`config.mk`:
```
export PLATFORM = ihp-sg13g2
export DESIGN_NAME = divider_ctrl
export DESIGN_NICKNAME = d
export VERILOG_FILES = /design/src/rtl/divider_pkg.sv /design/src/rtl/divider_core.sv /design/src/rtl/divider_ctrl.sv
export SDC_FILE = /design/constraint.sdc
export NUM_CORES = 1
export LEC_CHECK = 0
export CAP_MARGIN = 10
export CORE_MARGIN = 25
export CORE_UTILIZATION = 55
export CTS_CLUSTER_SIZE = 7
export DETAILED_ROUTE_END_ITERATION = 6
export DONT_BUFFER_PORTS = 1
export PLACE_DENSITY = 0.71
export SLEW_MARGIN = 10
export SYNTH_ARGS = -nofsm -noshare
export SYNTH_HDL_FRONTEND = slang
export SYNTH_SLANG_ARGS = --single-unit
```
`constraint.sdc`:
```
create_clock -name clk -period 4.3 [get_ports clk]
set_input_delay 0.215 -clock clk [delete_from_list [all_inputs] [get_ports clk]]
set_output_delay 0.215 -clock clk [all_outputs]
set_load 0.01 [all_outputs]
```
`src/rtl/divider_pkg.sv`:
```
// Shared types and constants for the divider controller slice.
package divider_pkg;
   localparam int DIV_W   = 32;
   localparam int MIN_DIV = 2;

   typedef enum logic [1:0] {
      IDLE     = 2'd0,
      RUN      = 2'd1,
      STOPPING = 2'd2
   } state_t;
endpackage

```
`src/rtl/divider_core.sv`:
```
// Divide-by-D counter with the active divisor register and tick/clk_N decode.
module divider_core
   import divider_pkg::*;
#(
   parameter int W           = DIV_W,
   parameter int DEFAULT_DIV = 100_000
) (
   input  logic         clk,
   input  logic         rst_n,
   input  logic         enable,
   input  logic         clear,
   input  logic         load,
   input  logic [W-1:0] load_val,
   input  logic         busy_next,
   output logic         wrap,
   output logic         tick,
   output logic         clk_N
);

   logic [W-1:0] cnt_reg, cnt_next;
   logic [W-1:0] div_reg, div_next;
   logic         clk_n_reg;

   assign wrap  = enable && (cnt_reg == div_reg - W'(1));
   assign tick  = wrap;
   assign clk_N = clk_n_reg;

   always_comb begin
      cnt_next = cnt_reg;
      if (clear)
         cnt_next = '0;
      else if (enable)
         cnt_next = wrap ? '0 : cnt_reg + W'(1);
      div_next = load ? load_val : div_reg;
   end

   // clk_N is computed from next-cycle state so the register lines up with busy/cnt.
   always_ff @(posedge clk or negedge rst_n) begin
      if (!rst_n) begin
         cnt_reg   <= '0;
         div_reg   <= W'(DEFAULT_DIV);
         clk_n_reg <= 1'b0;
      end else begin
         cnt_reg   <= cnt_next;
         div_reg   <= div_next;
         clk_n_reg <= busy_next && (cnt_next < (div_next >> 1));
      end
   end

endmodule

```
`src/rtl/divider_ctrl.sv`:
```
// Run/stop sequencing and divisor handshake; divisors only change on period boundaries.
module divider_ctrl
   import divider_pkg::*;
#(
   parameter int W           = DIV_W,
   parameter int DEFAULT_DIV = 100_000
) (
   input  logic         clk,
   input  logic         rst_n,
   input  logic         start,
   input  logic         stop,
   input  logic         cfg_valid,
   input  logic [W-1:0] cfg_div,
   output logic         cfg_ready,
   output logic         cfg_err,
   output logic         tick,
   output logic         clk_N,
   output logic         busy
);

   state_t       state_reg;
   logic         busy_reg;
   logic         pending_reg;
   logic [W-1:0] pending_div_reg;
   logic         cfg_err_reg;

   logic wrap, handshake, illegal, apply;
   logic go_run, period_end, busy_next;

   assign cfg_ready = !pending_reg;
   assign cfg_err   = cfg_err_reg;
   assign busy      = busy_reg;

   assign handshake = cfg_valid && cfg_ready;
   assign illegal   = cfg_div < W'(MIN_DIV);
   assign apply     = pending_reg && ((state_reg == IDLE) || wrap);

   // A stop seen on the wrap cycle ends the run at that same boundary.
   assign go_run     = (state_reg == IDLE) && start && !stop;
   assign period_end = wrap && ((state_reg == STOPPING) || ((state_reg == RUN) && stop));
   assign busy_next  = go_run || (busy_reg && !period_end);

   always_ff @(posedge clk or negedge rst_n) begin
      if (!rst_n) begin
         state_reg       <= IDLE;
         busy_reg        <= 1'b0;
         pending_reg     <= 1'b0;
         pending_div_reg <= '0;
         cfg_err_reg     <= 1'b0;
      end else begin
         busy_reg <= busy_next;
         case (state_reg)
            IDLE:     if (start && !stop) state_reg <= RUN;
            RUN:      if (stop) state_reg <= wrap ? IDLE : STOPPING;
            STOPPING: if (wrap) state_reg <= IDLE;
            default:  state_reg <= IDLE;
         endcase
         cfg_err_reg <= handshake && illegal;
         if (apply)
            pending_reg <= 1'b0;
         else if (handshake && !illegal) begin
            pending_reg     <= 1'b1;
            pending_div_reg <= cfg_div;
         end
      end
   end

   divider_core #(
      .W           (W),
      .DEFAULT_DIV (DEFAULT_DIV)
   ) u_core (
      .clk       (clk),
      .rst_n     (rst_n),
      .enable    (busy_reg),
      .clear     (state_reg == IDLE),
      .load      (apply),
      .load_val  (pending_div_reg),
      .busy_next (busy_next),
      .wrap      (wrap),
      .tick      (tick),
      .clk_N     (clk_N)
   );

endmodule

```
==> flow_metrics.env, run 1 <==
export IMPL_grt_use_total_pct=8.91
export IMPL_placement_rows=40
export IMPL_n_antenna_cell=0
export IMPL_cts_root_buf="sg13g2_buf_8"
export IMPL_ys_warn_count=1
export IMPL_htree_levels=4
export IMPL_finalWorstSetupSlack_ps=642
export IMPL_design_die_area_um2=41100
export IMPL_final_max_slew_violation_count=0
export IMPL_synth_ff_latch_count=102
export IMPL_clock_skew_final_ps=26.0
export IMPL_clk_insertion_delay_late_ps=310
export IMPL_detailedRoute_firstPassIterationCount=5
export IMPL_status="finished, violations left"
export IMPL_synthesis_instances=836
export IMPL_first_global_vias=6059
export IMPL_cp_cell_sequence="nor4_2, and2_1, nand3_1, a21o_1, a221oi_1, nand4_1, or4_1, nand2_2, buf_1, buf_2, buf_1, mux2_2, xnor2_1, nand3_1, nor3_2, a221oi_1"
export IMPL_synth_lib_cells_used_distinct=40
export IMPL_crit_family="simple AND/OR/NAND/NOR gates"
export IMPL_pin_count=42
export IMPL_clock_sinks=102
export IMPL_worst_pin_slew_ps=406
export IMPL_hold_path_class="input port to async pin"
export IMPL_syn_avg_cell_area_um2=15.3
export IMPL_globalplace_congestion=0.577
export IMPL_clock_edge_transition_at_the_registers_on_the_reported_setup_and_hold_paths_ps=30
export IMPL_irDropWorstVdd_uv=4750
export IMPL_setup_viol=0
export IMPL_quantity_of_gates_resized_following_cts=0
export IMPL_timing_fmax_ghz=0.273
export IMPL_finalHoldViolations=0
export IMPL_layout_cell_share_with_drive_strength_beyond_1_pct=5.65
export IMPL_overflow=0
export IMPL_initial_utilization_pct=55.7
export IMPL_critPathKind="register to register"
export IMPL_clock_path_buffers=2
export IMPL_well_tap_count=0
export IMPL_synth_cell_area_um2=12800
export IMPL_synth_sequential_area_ratio_pct=39.0
export IMPL_fin_crit_sh_pct=85.1
export IMPL_viasPerCell=7.42
export IMPL_port_buffers=0
export IMPL_post_synth_main_area_contributors="sg13g2_dfrbpq_1, sg13g2_mux2_1, sg13g2_xnor2_1"
export IMPL_grt_antenna_before_repair=1
export IMPL_routed_wl_mm=27.9
export IMPL_p_per_area_nw_per_um2=310
export IMPL_synth_largest_area_cell="sg13g2_dfrbpq_1"
export IMPL_tns_ps=0
export IMPL_crit_slowest_cell="sg13g2_or4_1"
export IMPL_cts_tree="done"
export IMPL_pre_cts_ws_ps=779
export IMPL_finalWorstPathRequiredPeriod_ps=3660
export IMPL_drt_antenna_violating_nets=0
export IMPL_area_growth_syn_to_layout_pct=4.87
export IMPL_cap_viol_max_count=0
export IMPL_synth_flop_cell="sg13g2_dfrbpq_1"
export IMPL_cts_post_setup_buffers_inserted=0
export IMPL_floorplan_core_area_um2=23000
export IMPL_cp_arrival_ps=3810
export IMPL_post_cts_hold_buffer_count=1
export IMPL_cp_bufs_invs=3
export IMPL_count_of_placed_standard_cells_including_taps=805
export IMPL_critical_path_peak_fanout=8
export IMPL_drt_iter0_drc=494
export IMPL_crit_required_ps=4450
export IMPL_die_y_um=203
export IMPL_largest_net_degree_at_the_start_of_global_routing=103
export IMPL_die_width_um=203
export IMPL_timing_slew_headroom_pct=83.8
export IMPL_netlist_area_leader_share_pct=39.0
export IMPL_drc=0
export IMPL_routedWlPerCell_um=32.8
export IMPL_number_of_max_fanout_violations_in_the_final_report=1
export IMPL_via_count=6299
export IMPL_global_route_wire_length_before_repair_mm=42.7
export IMPL_hpwlAfterDp_mm=21.8
export IMPL_cts_buffers_inserted=17
export IMPL_max_stage_delay_ps=360
export IMPL_timing_critical_path_to_type="register"
export IMPL_mappedNetlistNets=873
export IMPL_rsz0062_at_grt="false"
export IMPL_post_layout_nonfiller_instances=849
export IMPL_final_net_count=878
export IMPL_violations="fanout limit"
export IMPL_p_leak_nw=681
export IMPL_worstSetupStartpointType="register"
logic make-up (layout without fill, tap and decap cells):
group	count (synthesis)	count (layout)	share of synthesized area [%]
and+or+nand+nor	379	379	28.3
DFF	102	102	39.0
buffers and inverters	109	122	7.40
muxes	58	58	8.40
xor gates and xnor gates	62	62	7.02
AOI/OAI and AO/OA	126	126	9.91
cells in the final DEF (no fill, tap or decap), types with 2 or more instances in the layout:
cell	synthesis	routed
sg13g2_a21o_1	12	12
sg13g2_a21oi_1	31	31
sg13g2_a221oi_1	10	10
sg13g2_a22oi_1	14	14
sg13g2_and2_1	27	27
sg13g2_and3_1	3	3
sg13g2_and4_1	9	9
sg13g2_buf_1	30	31
sg13g2_buf_16	0	16
sg13g2_buf_2	13	3
sg13g2_dfrbpq_1	102	102
sg13g2_dlygate4sd3_1	0	17
sg13g2_inv_1	44	54
sg13g2_mux2_1	54	54
sg13g2_mux2_2	3	3
sg13g2_nand2_1	55	55
sg13g2_nand2_2	3	3
sg13g2_nand2b_1	22	22
sg13g2_nand3_1	46	46
sg13g2_nand3b_1	3	3
sg13g2_nand4_1	26	26
sg13g2_nor2_1	63	63
sg13g2_nor2_2	2	2
sg13g2_nor2b_1	12	12
sg13g2_nor2b_2	2	2
sg13g2_nor3_1	38	38
sg13g2_nor3_2	6	6
sg13g2_nor4_1	21	21
sg13g2_nor4_2	8	8
sg13g2_o21ai_1	58	58
sg13g2_or2_1	14	14
sg13g2_or3_1	8	8
sg13g2_or4_1	8	8
sg13g2_xnor2_1	46	46
sg13g2_xor2_1	16	16
path summary, 6_finish.rpt:
| path | start | end | slack, ps | cells past startpoint |
|---|---|---|---|---|
| max in group asynchronous | rst_n | u_core.cnt_reg[12] | 4210 | 0 |
| hold reg to reg | state_reg[1] | state_reg[0] | 280 | 1 |
| setup reg to reg | u_core.div_reg[2] | u_core.clk_N | 640 | 16 |
| min in group clk | cfg_div[6] | pending_div_reg[6] | 50 | 1 |
| setup / recovery | u_core.div_reg[2] | u_core.clk_N | 640 | 16 |
| hold / removal | rst_n | u_core.cnt_reg[31] | 20 | 0 |
power by group:
part	switching (mW)	internal [mW]
Combinational	0.765	0.578
Sequential	0.254	1.72
Clock	0.289	0.564
Total	1.31	2.87
area by class of cell:
cell class	count	area [µm²]
Clock buffer	17	749
Clock inverter	10	54.4
Fill cell	1174	9560
Inverter	44	240
Multi-Input combinational cell	625	6880
Sequential cell	102	5000
Timing Repair Buffer	51	530
metal layers:
layer   vias up  routed length, µm  global-route usage (%)
Metal2     2936              13200                    21.8
Metal1     3016                  -                       -
Metal3      326              12500                    14.3
Metal4       21               2030                   0.349
Metal5        -                157                       0
cells in the mapped netlist (12+ instances only):
library cell	count
sg13g2_and2_1	27
sg13g2_or2_1	14
sg13g2_buf_1	30
sg13g2_a21oi_1	31
sg13g2_nand4_1	26
sg13g2_nor2_1	63
sg13g2_nor4_1	21
sg13g2_inv_1	44
sg13g2_buf_2	13
sg13g2_o21ai_1	58
sg13g2_a22oi_1	14
sg13g2_buf_4	16
sg13g2_nand2_1	55
sg13g2_dfrbpq_1	102
sg13g2_a21o_1	12
sg13g2_xnor2_1	46
sg13g2_nor3_1	38
sg13g2_nor2b_1	12
sg13g2_nand3_1	46
sg13g2_xor2_1	16
sg13g2_mux2_1	54
sg13g2_nand2b_1	22
metrics by stage:
stage	util, %	cell area [µm²]	power [mW]	hold WS [ps]
after floorplan	-	12800	2.97	255
after global placement	53.8	12400	3.25	265
after detailed placement	53.8	12400	3.28	276
after CTS	57.3	13200	4.14	14.6
after global routing	58.5	13500	4.38	2.23
final	58.5	13500	4.17	23.9
Power figures use the tool's default switching activity.
==> run 2, diff against run 1 <==
--- a/config.mk
+++ b/config.mk
@@ -6,7 +6,7 @@
 export NUM_CORES = 1
 export LEC_CHECK = 0
 export CAP_MARGIN = 10
-export CORE_MARGIN = 25
+export CORE_MARGIN = 17
 export CORE_UTILIZATION = 55
 export CTS_CLUSTER_SIZE = 7
 export DETAILED_ROUTE_END_ITERATION = 6
==> flow_metrics.env, run 2 (synthesis gave the netlist of run 1 again) <==
export IMPL_layout_common_cells="sg13g2_dfrbpq_1, sg13g2_nor2_1, sg13g2_o21ai_1"
export IMPL_placement_rows=39
export IMPL_final_net_count=877
export IMPL_number_of_max_fanout_violations_in_the_final_report=1
export IMPL_clock_sinks=102
export IMPL_status="finished, violations left"
export IMPL_tns_ps=0
export IMPL_n_fill_cell=1163
export IMPL_global_route_wire_length_before_repair_mm=42.5
export IMPL_design_die_area_um2=34900
export IMPL_die_y_um=187
export IMPL_cap_viol_max_count=0
export IMPL_cts_tree="done"
export IMPL_most_crowded_layer_after_global_routing="Metal2"
export IMPL_timing_fmax_ghz=0.275
export IMPL_worstSetupStartpointType="register"
export IMPL_area_growth_syn_to_layout_pct=4.70
export IMPL_drt_antenna_violating_nets=0
export IMPL_die_width_um=187
export IMPL_count_of_placed_standard_cells_including_taps=805
export IMPL_worst_pin_slew_ps=421
export IMPL_p_per_area_nw_per_um2=310
export IMPL_grt_metal2_usage_pct=26.7
export IMPL_routed_wl_mm=27.6
export IMPL_wl_metal3_mm=12.5
export IMPL_crit_family="simple AND/OR/NAND/NOR gates"
export IMPL_max_stage_delay_ps=470
export IMPL_crit_required_ps=4460
export IMPL_clock_path_buffers=2
export IMPL_fin_util_pct=59.9
export IMPL_critPathKind="register to register"
export IMPL_well_tap_count=0
export IMPL_ff_latch_area_um2=5000
export IMPL_crit_path_frequent_cell="sg13g2_nand4_1"
export IMPL_viasPerCell=7.42
export IMPL_timing_slew_headroom_pct=83.2
export IMPL_cp_bufs_invs=2
export IMPL_cp_arrival_ps=3790
export IMPL_largest_net_degree_at_the_start_of_global_routing=103
export IMPL_global_route_track_usage_on_metal4_pct=0.270
export IMPL_finalHoldViolations=0
export IMPL_wl_metal2_mm=13.4
export IMPL_post_layout_total_power_mw=4.16
export IMPL_final_max_slew_violation_count=0
export IMPL_drt_iter0_drc=550
export IMPL_first_global_vias=6075
export IMPL_detailedRoute_firstPassIterationCount=5
export IMPL_violations="fanout limit"
export IMPL_cts_buffers_inserted=17
export IMPL_htree_levels=4
export IMPL_via_count=6289
export IMPL_irDropWorstVdd_uv=5050
export IMPL_hpwlAfterDp_mm=21.6
export IMPL_drc=0
export IMPL_port_buffers=0
export IMPL_layout_cells_most_common="sg13g2_dfrbpq_1"
export IMPL_rsz0062_at_grt="false"
export IMPL_layout_cell_share_with_drive_strength_beyond_1_pct=5.31
export IMPL_globalplace_congestion=0.588
export IMPL_pin_count=42
export IMPL_finalWorstPathRequiredPeriod_ps=3640
export IMPL_cp_cell_sequence="nor4_2, nand4_1, or4_1, nand4_1, and4_1, nand4_1, or4_1, nand2_2, buf_1, buf_1, mux2_2, nor2b_2, nor2_1, nand4_1, nor3_2, a221oi_1"
export IMPL_critical_path_peak_fanout=8
export IMPL_routedWlPerCell_um=32.5
export IMPL_fin_crit_sh_pct=84.6
export IMPL_hold_path_class="input port to async pin"
export IMPL_n_antenna_cell=0
export IMPL_floorplan_core_area_um2=22400
export IMPL_cts_root_buf="sg13g2_buf_8"
export IMPL_clock_skew_final_ps=12.5
export IMPL_crit_slowest_cell="sg13g2_nand4_1"
export IMPL_grt_antenna_before_repair=1
export IMPL_quantity_of_gates_resized_following_cts=0
export IMPL_area_of_the_multi_input_gates_um2=6880
export IMPL_use_metal3_pct=17.0
export IMPL_setup_viol=0
export IMPL_metal4_wirelength_mm=1.63
export IMPL_p_leak_nw=639
export IMPL_grt_use_total_pct=10.7
export IMPL_clk_insertion_delay_late_ps=300
export IMPL_initial_utilization_pct=57.2
export IMPL_timing_critical_path_to_type="register"
export IMPL_overflow=0
export IMPL_post_layout_nonfiller_instances=848
export IMPL_clock_edge_transition_at_the_registers_on_the_reported_setup_and_hold_paths_ps=30
run 2: changes by cell type in the layout (fill, tap and decap cells not counted):
cell	previous run	this run
sg13g2_buf_2	3	0
sg13g2_dlygate4sd3_1	17	16
sg13g2_buf_1	31	34
run 2: path summary, 6_finish.rpt:
kind                                      from                   to  slack (ps)  cells after the start
min                                      rst_n   u_core.div_reg[30]          20                      0
min reg2reg                pending_div_reg[16]   u_core.div_reg[16]         300                      1
max in group asynchronous                rst_n   u_core.cnt_reg[29]        3770                      1
max                          u_core.div_reg[2]         u_core.clk_N         660                     16
min in group clk                   cfg_div[29]  pending_div_reg[29]          40                      1
max reg2reg                  u_core.div_reg[2]         u_core.clk_N         660                     16
run 2: metrics by stage:
stage,hold slack (ps),setup WS [ps],area (µm²)
after floorplan,255,1760,12800
after global placement,275,919,12400
after detailed placement,276,802,12400
after CTS,15.9,757,13200
after global routing,-0.525,385,13400
final,18.1,663,13400
run 2: worst reg2reg max path: cells and delay by family (launching register included):
family	cells	stage delay (ps)
flops	1	230
buf+inv	2	380
simple gates	12	2560
mux	1	230
compound gates	1	90
run 2: power breakdown:
part | total [mW] | switching, mW | internal, mW
combinational | 1.34 | 0.765 | 0.576
clock | 0.855 | 0.291 | 0.564
sequential | 1.97 | 0.246 | 1.72
total | 4.16 | 1.30 | 2.86
run 2: metal layers:
layer,part of all wire [%],up-vias
Metal3,45,308
Metal1,-,3020
Metal2,49,2951
Metal5,0.21,-
Metal4,5.9,10
run 2: final cells by class:
class | instances | share of cell area (%)
Multi-Input combinational cell | 625 | 51.2
Sequential cell | 102 | 37.2
Clock buffer | 17 | 5.58
Timing Repair Buffer | 50 | 3.78
Inverter | 44 | 1.78
Clock inverter | 10 | 0.405
run 2: repair_timing:
| action | CTS | global route |
|---|---|---|
| setup endpoints to repair | 0 | 0 |
| setup buffers | 0 | 0 |
| endpoints found under the hold margin | 1 | 20 |
| hold buffers | 1 | 15 |
==> run 3, diff against run 2 <==
--- a/config.mk
+++ b/config.mk
@@ -11,7 +11,7 @@
 export CTS_CLUSTER_SIZE = 7
 export DETAILED_ROUTE_END_ITERATION = 6
 export DONT_BUFFER_PORTS = 1
-export PLACE_DENSITY = 0.71
+export PLACE_DENSITY = 0.74
 export SLEW_MARGIN = 10
 export SYNTH_ARGS = -nofsm -noshare
 export SYNTH_HDL_FRONTEND = slang
==> constraint.sdc (replaced) <==
create_clock -name clk -period 3.2 [get_ports clk]
set_input_delay 0.16 -clock clk [delete_from_list [all_inputs] [get_ports clk]]
set_output_delay 0.16 -clock clk [all_outputs]
set_load 0.01 [all_outputs]
==> flow_metrics.env, run 3 (synthesis gave the netlist of run 1 again) <==
export IMPL_overflow=0
export IMPL_count_of_placed_standard_cells_including_taps=819
export IMPL_port_buffers=0
export IMPL_hpwlAfterDp_mm=21.1
export IMPL_status="finished, violations left"
export IMPL_timing_fmax_ghz=0.331
export IMPL_pre_cts_ws_ps=38.7
export IMPL_p_per_area_nw_per_um2=406
export IMPL_globalplace_congestion=0.603
export IMPL_hold_ws_ps=-26.4
export IMPL_comb_power_share_pct=33.4
export IMPL_wl_metal3_mm=12.9
export IMPL_violations="hold timing, fanout limit"
export IMPL_cts_buffers_inserted=17
export IMPL_worstSetupStartpointType="register"
export IMPL_htree_levels=4
export IMPL_crit_slowest_cell="sg13g2_mux4_1"
export IMPL_design_die_area_um2=34900
export IMPL_crit_required_ps=3350
export IMPL_drc=0
export IMPL_routedWlPerCell_um=32.2
export IMPL_clock_edge_transition_at_the_registers_on_the_reported_setup_and_hold_paths_ps=30
export IMPL_crit_reg2reg_launch="u_core.div_reg[0]"
export IMPL_largest_net_degree_at_the_start_of_global_routing=93
export IMPL_layout_common_cells="sg13g2_dfrbpq_1, sg13g2_nor2_1, sg13g2_o21ai_1"
export IMPL_clock_path_buffers=2
export IMPL_area_growth_syn_to_layout_pct=9.65
export IMPL_worst_pin_slew_ps=471
export IMPL_post_layout_nonfiller_instances=899
export IMPL_layout_cell_share_with_drive_strength_beyond_1_pct=6.90
export IMPL_finalHoldViolations=50
export IMPL_first_global_vias=6371
export IMPL_p_leak_nw=624
export IMPL_placement_rows=39
export IMPL_crit_family="simple AND/OR/NAND/NOR gates"
export IMPL_critPathKind="register to register"
export IMPL_n_antenna_cell=0
export IMPL_cts_root_buf="sg13g2_buf_8"
export IMPL_final_max_slew_violation_count=0
export IMPL_cp_cell_sequence="nor4_2, buf_2, buf_1, nand3_1, nor4_2, mux4_1, nand2_1, nand4_1, buf_2, nor4_2, buf_2, buf_1, o21ai_1, nand3_1, a221oi_1, o21ai_1, o21ai_1, a21o_1, a221oi_1"
export IMPL_cp_arrival_ps=3170
export IMPL_well_tap_count=0
export IMPL_clk_insertion_delay_late_ps=310
export IMPL_timing_critical_path_to_type="register"
export IMPL_final_net_count=928
export IMPL_number_of_max_fanout_violations_in_the_final_report=1
export IMPL_grt_antenna_before_repair=0
export IMPL_global_route_wire_length_before_repair_mm=44.8
export IMPL_layout_cells_most_common="sg13g2_dfrbpq_1"
export IMPL_pwr_share_seq_pct=46.3
export IMPL_pin_count=42
export IMPL_die_y_um=187
export IMPL_wl_metal2_mm=14.0
export IMPL_die_width_um=187
export IMPL_cts_tree="done"
export IMPL_n_fill_cell=1085
export IMPL_drt_iter0_drc=605
export IMPL_sw_power_mw=1.80
export IMPL_switching_share_pct=31.5
export IMPL_post_layout_total_power_mw=5.71
export IMPL_fin_crit_sh_pct=94.5
export IMPL_p_int_mw=3.91
export IMPL_cp_bufs_invs=5
export IMPL_r2r_slack_ps=180
export IMPL_max_stage_delay_ps=300
export IMPL_timing_slew_headroom_pct=81.2
export IMPL_cap_viol_max_count=0
export IMPL_critical_path_peak_fanout=6
export IMPL_viasPerCell=7.29
export IMPL_clock_sinks=102
export IMPL_finalWorstSetupSlack_ps=176
export IMPL_detailedRoute_firstPassIterationCount=5
export IMPL_via_count=6552
export IMPL_grt_use_total_pct=11.4
export IMPL_reg2reg_depth=19
export IMPL_drt_antenna_violating_nets=0
export IMPL_irDropWorstVdd_uv=10200
export IMPL_finalWorstPathRequiredPeriod_ps=3020
export IMPL_metal4_wirelength_mm=1.99
export IMPL_initial_utilization_pct=57.2
export IMPL_setup_viol=0
export IMPL_clock_skew_final_ps=23.0
export IMPL_worst_r2r_endpoint="u_core.clk_N"
export IMPL_pwr_share_clk_pct=20.3
export IMPL_routed_wl_mm=28.9
export IMPL_hold_path_class="input port to async pin"
export IMPL_floorplan_core_area_um2=22400
export IMPL_worstSetupStartpoint="u_core.div_reg[0]"
-- run 3: cell types whose count changed in the layout (fill, tap and decap cells not counted) --
cell,change
sg13g2_dlygate4sd3_1,+22
sg13g2_buf_1,+16
sg13g2_buf_2,+10
sg13g2_buf_4,+2
sg13g2_nor2b_1,-2
sg13g2_nor2b_2,+2
sg13g2_buf_8,+1
sg13g2_mux2_1,-1
sg13g2_mux2_2,+1
sg13g2_nor3_1,-1
sg13g2_nor3_2,+1
-- run 3: worst max path at each step --
stage / to / slack (ps) / cells past startpoint
2_1_floorplan: u_core.clk_N / 660 / 18
3_3_place_gp: u_core.clk_N / 60 / 16
3_5_place_dp: u_core.clk_N / 40 / 16
4_1_cts: u_core.clk_N / 10 / 16
5_1_grt: u_core.clk_N / -40 / 19
6_report: u_core.clk_N / 180 / 19
-- run 3: timing repair --
action | 4_1_cts | 5_1_grt
setup buffers | 0 | 14
gates resized for setup | 0 | 11
endpoints found under the hold margin | 45 | 6
hold buffers | 37 | 1
setup endpoints to repair | 0 | 1
-- run 3: layout make-up --
cell class	count	area, µm²	area share [%]
Clock inverter	10	54.4	0.387
Inverter	44	240	1.70
Clock buffer	17	749	5.33
Multi-Input combinational cell	625	6900	49.0
Timing Repair Buffer	101	1130	8.01
Sequential cell	102	5000	35.5
-- run 3: power by group through the flow --
stage	logic [mW]	registers, mW	clock network (mW)
2_1_floorplan	1.54	2.45	0
3_3_place_gp	1.74	2.63	0
3_5_place_dp	1.77	2.64	0
4_1_cts	1.82	2.63	1.17
5_1_grt	2.07	2.69	1.22
6_report	1.91	2.64	1.16
-- run 3: layer usage --
metal | vias to the layer above | share of wire (%) | GRT usage [%]
Metal3 | 334 | 45 | 17.9
Metal1 | 3120 | - | -
Metal5 | - | 0.23 | 0
Metal2 | 3082 | 48 | 28.1
Metal4 | 16 | 6.9 | 0.528
-- run 3: per-stage QoR --
stage	instance area (µm²)	hold slack (ps)	utilization, %	setup TNS (ps)
4_1_cts	13900	8.43	61.9	0
2_1_floorplan	12800	218	-	0
6_report	14100	-26.4	62.7	0
3_5_place_dp	12500	228	55.6	0
3_3_place_gp	12500	220	55.6	0
5_1_grt	14100	-2.24	62.7	-42.4
-- run 3: worst register-to-register path, stage delays in order, from the launching register on --
cell	delay [ps]
sg13g2_dfrbpq_1	230
sg13g2_nor4_2	160
sg13g2_buf_2	130
sg13g2_buf_1	130
sg13g2_nand3_1	120
sg13g2_nor4_2	260
sg13g2_mux4_1	300
sg13g2_nand2_1	50
sg13g2_nand4_1	100
sg13g2_buf_2	120
sg13g2_nor4_2	160
sg13g2_buf_2	150
sg13g2_buf_1	150
sg13g2_o21ai_1	90
sg13g2_nand3_1	60
sg13g2_a221oi_1	100
sg13g2_o21ai_1	120
sg13g2_o21ai_1	140
sg13g2_a21o_1	160
sg13g2_a221oi_1	130
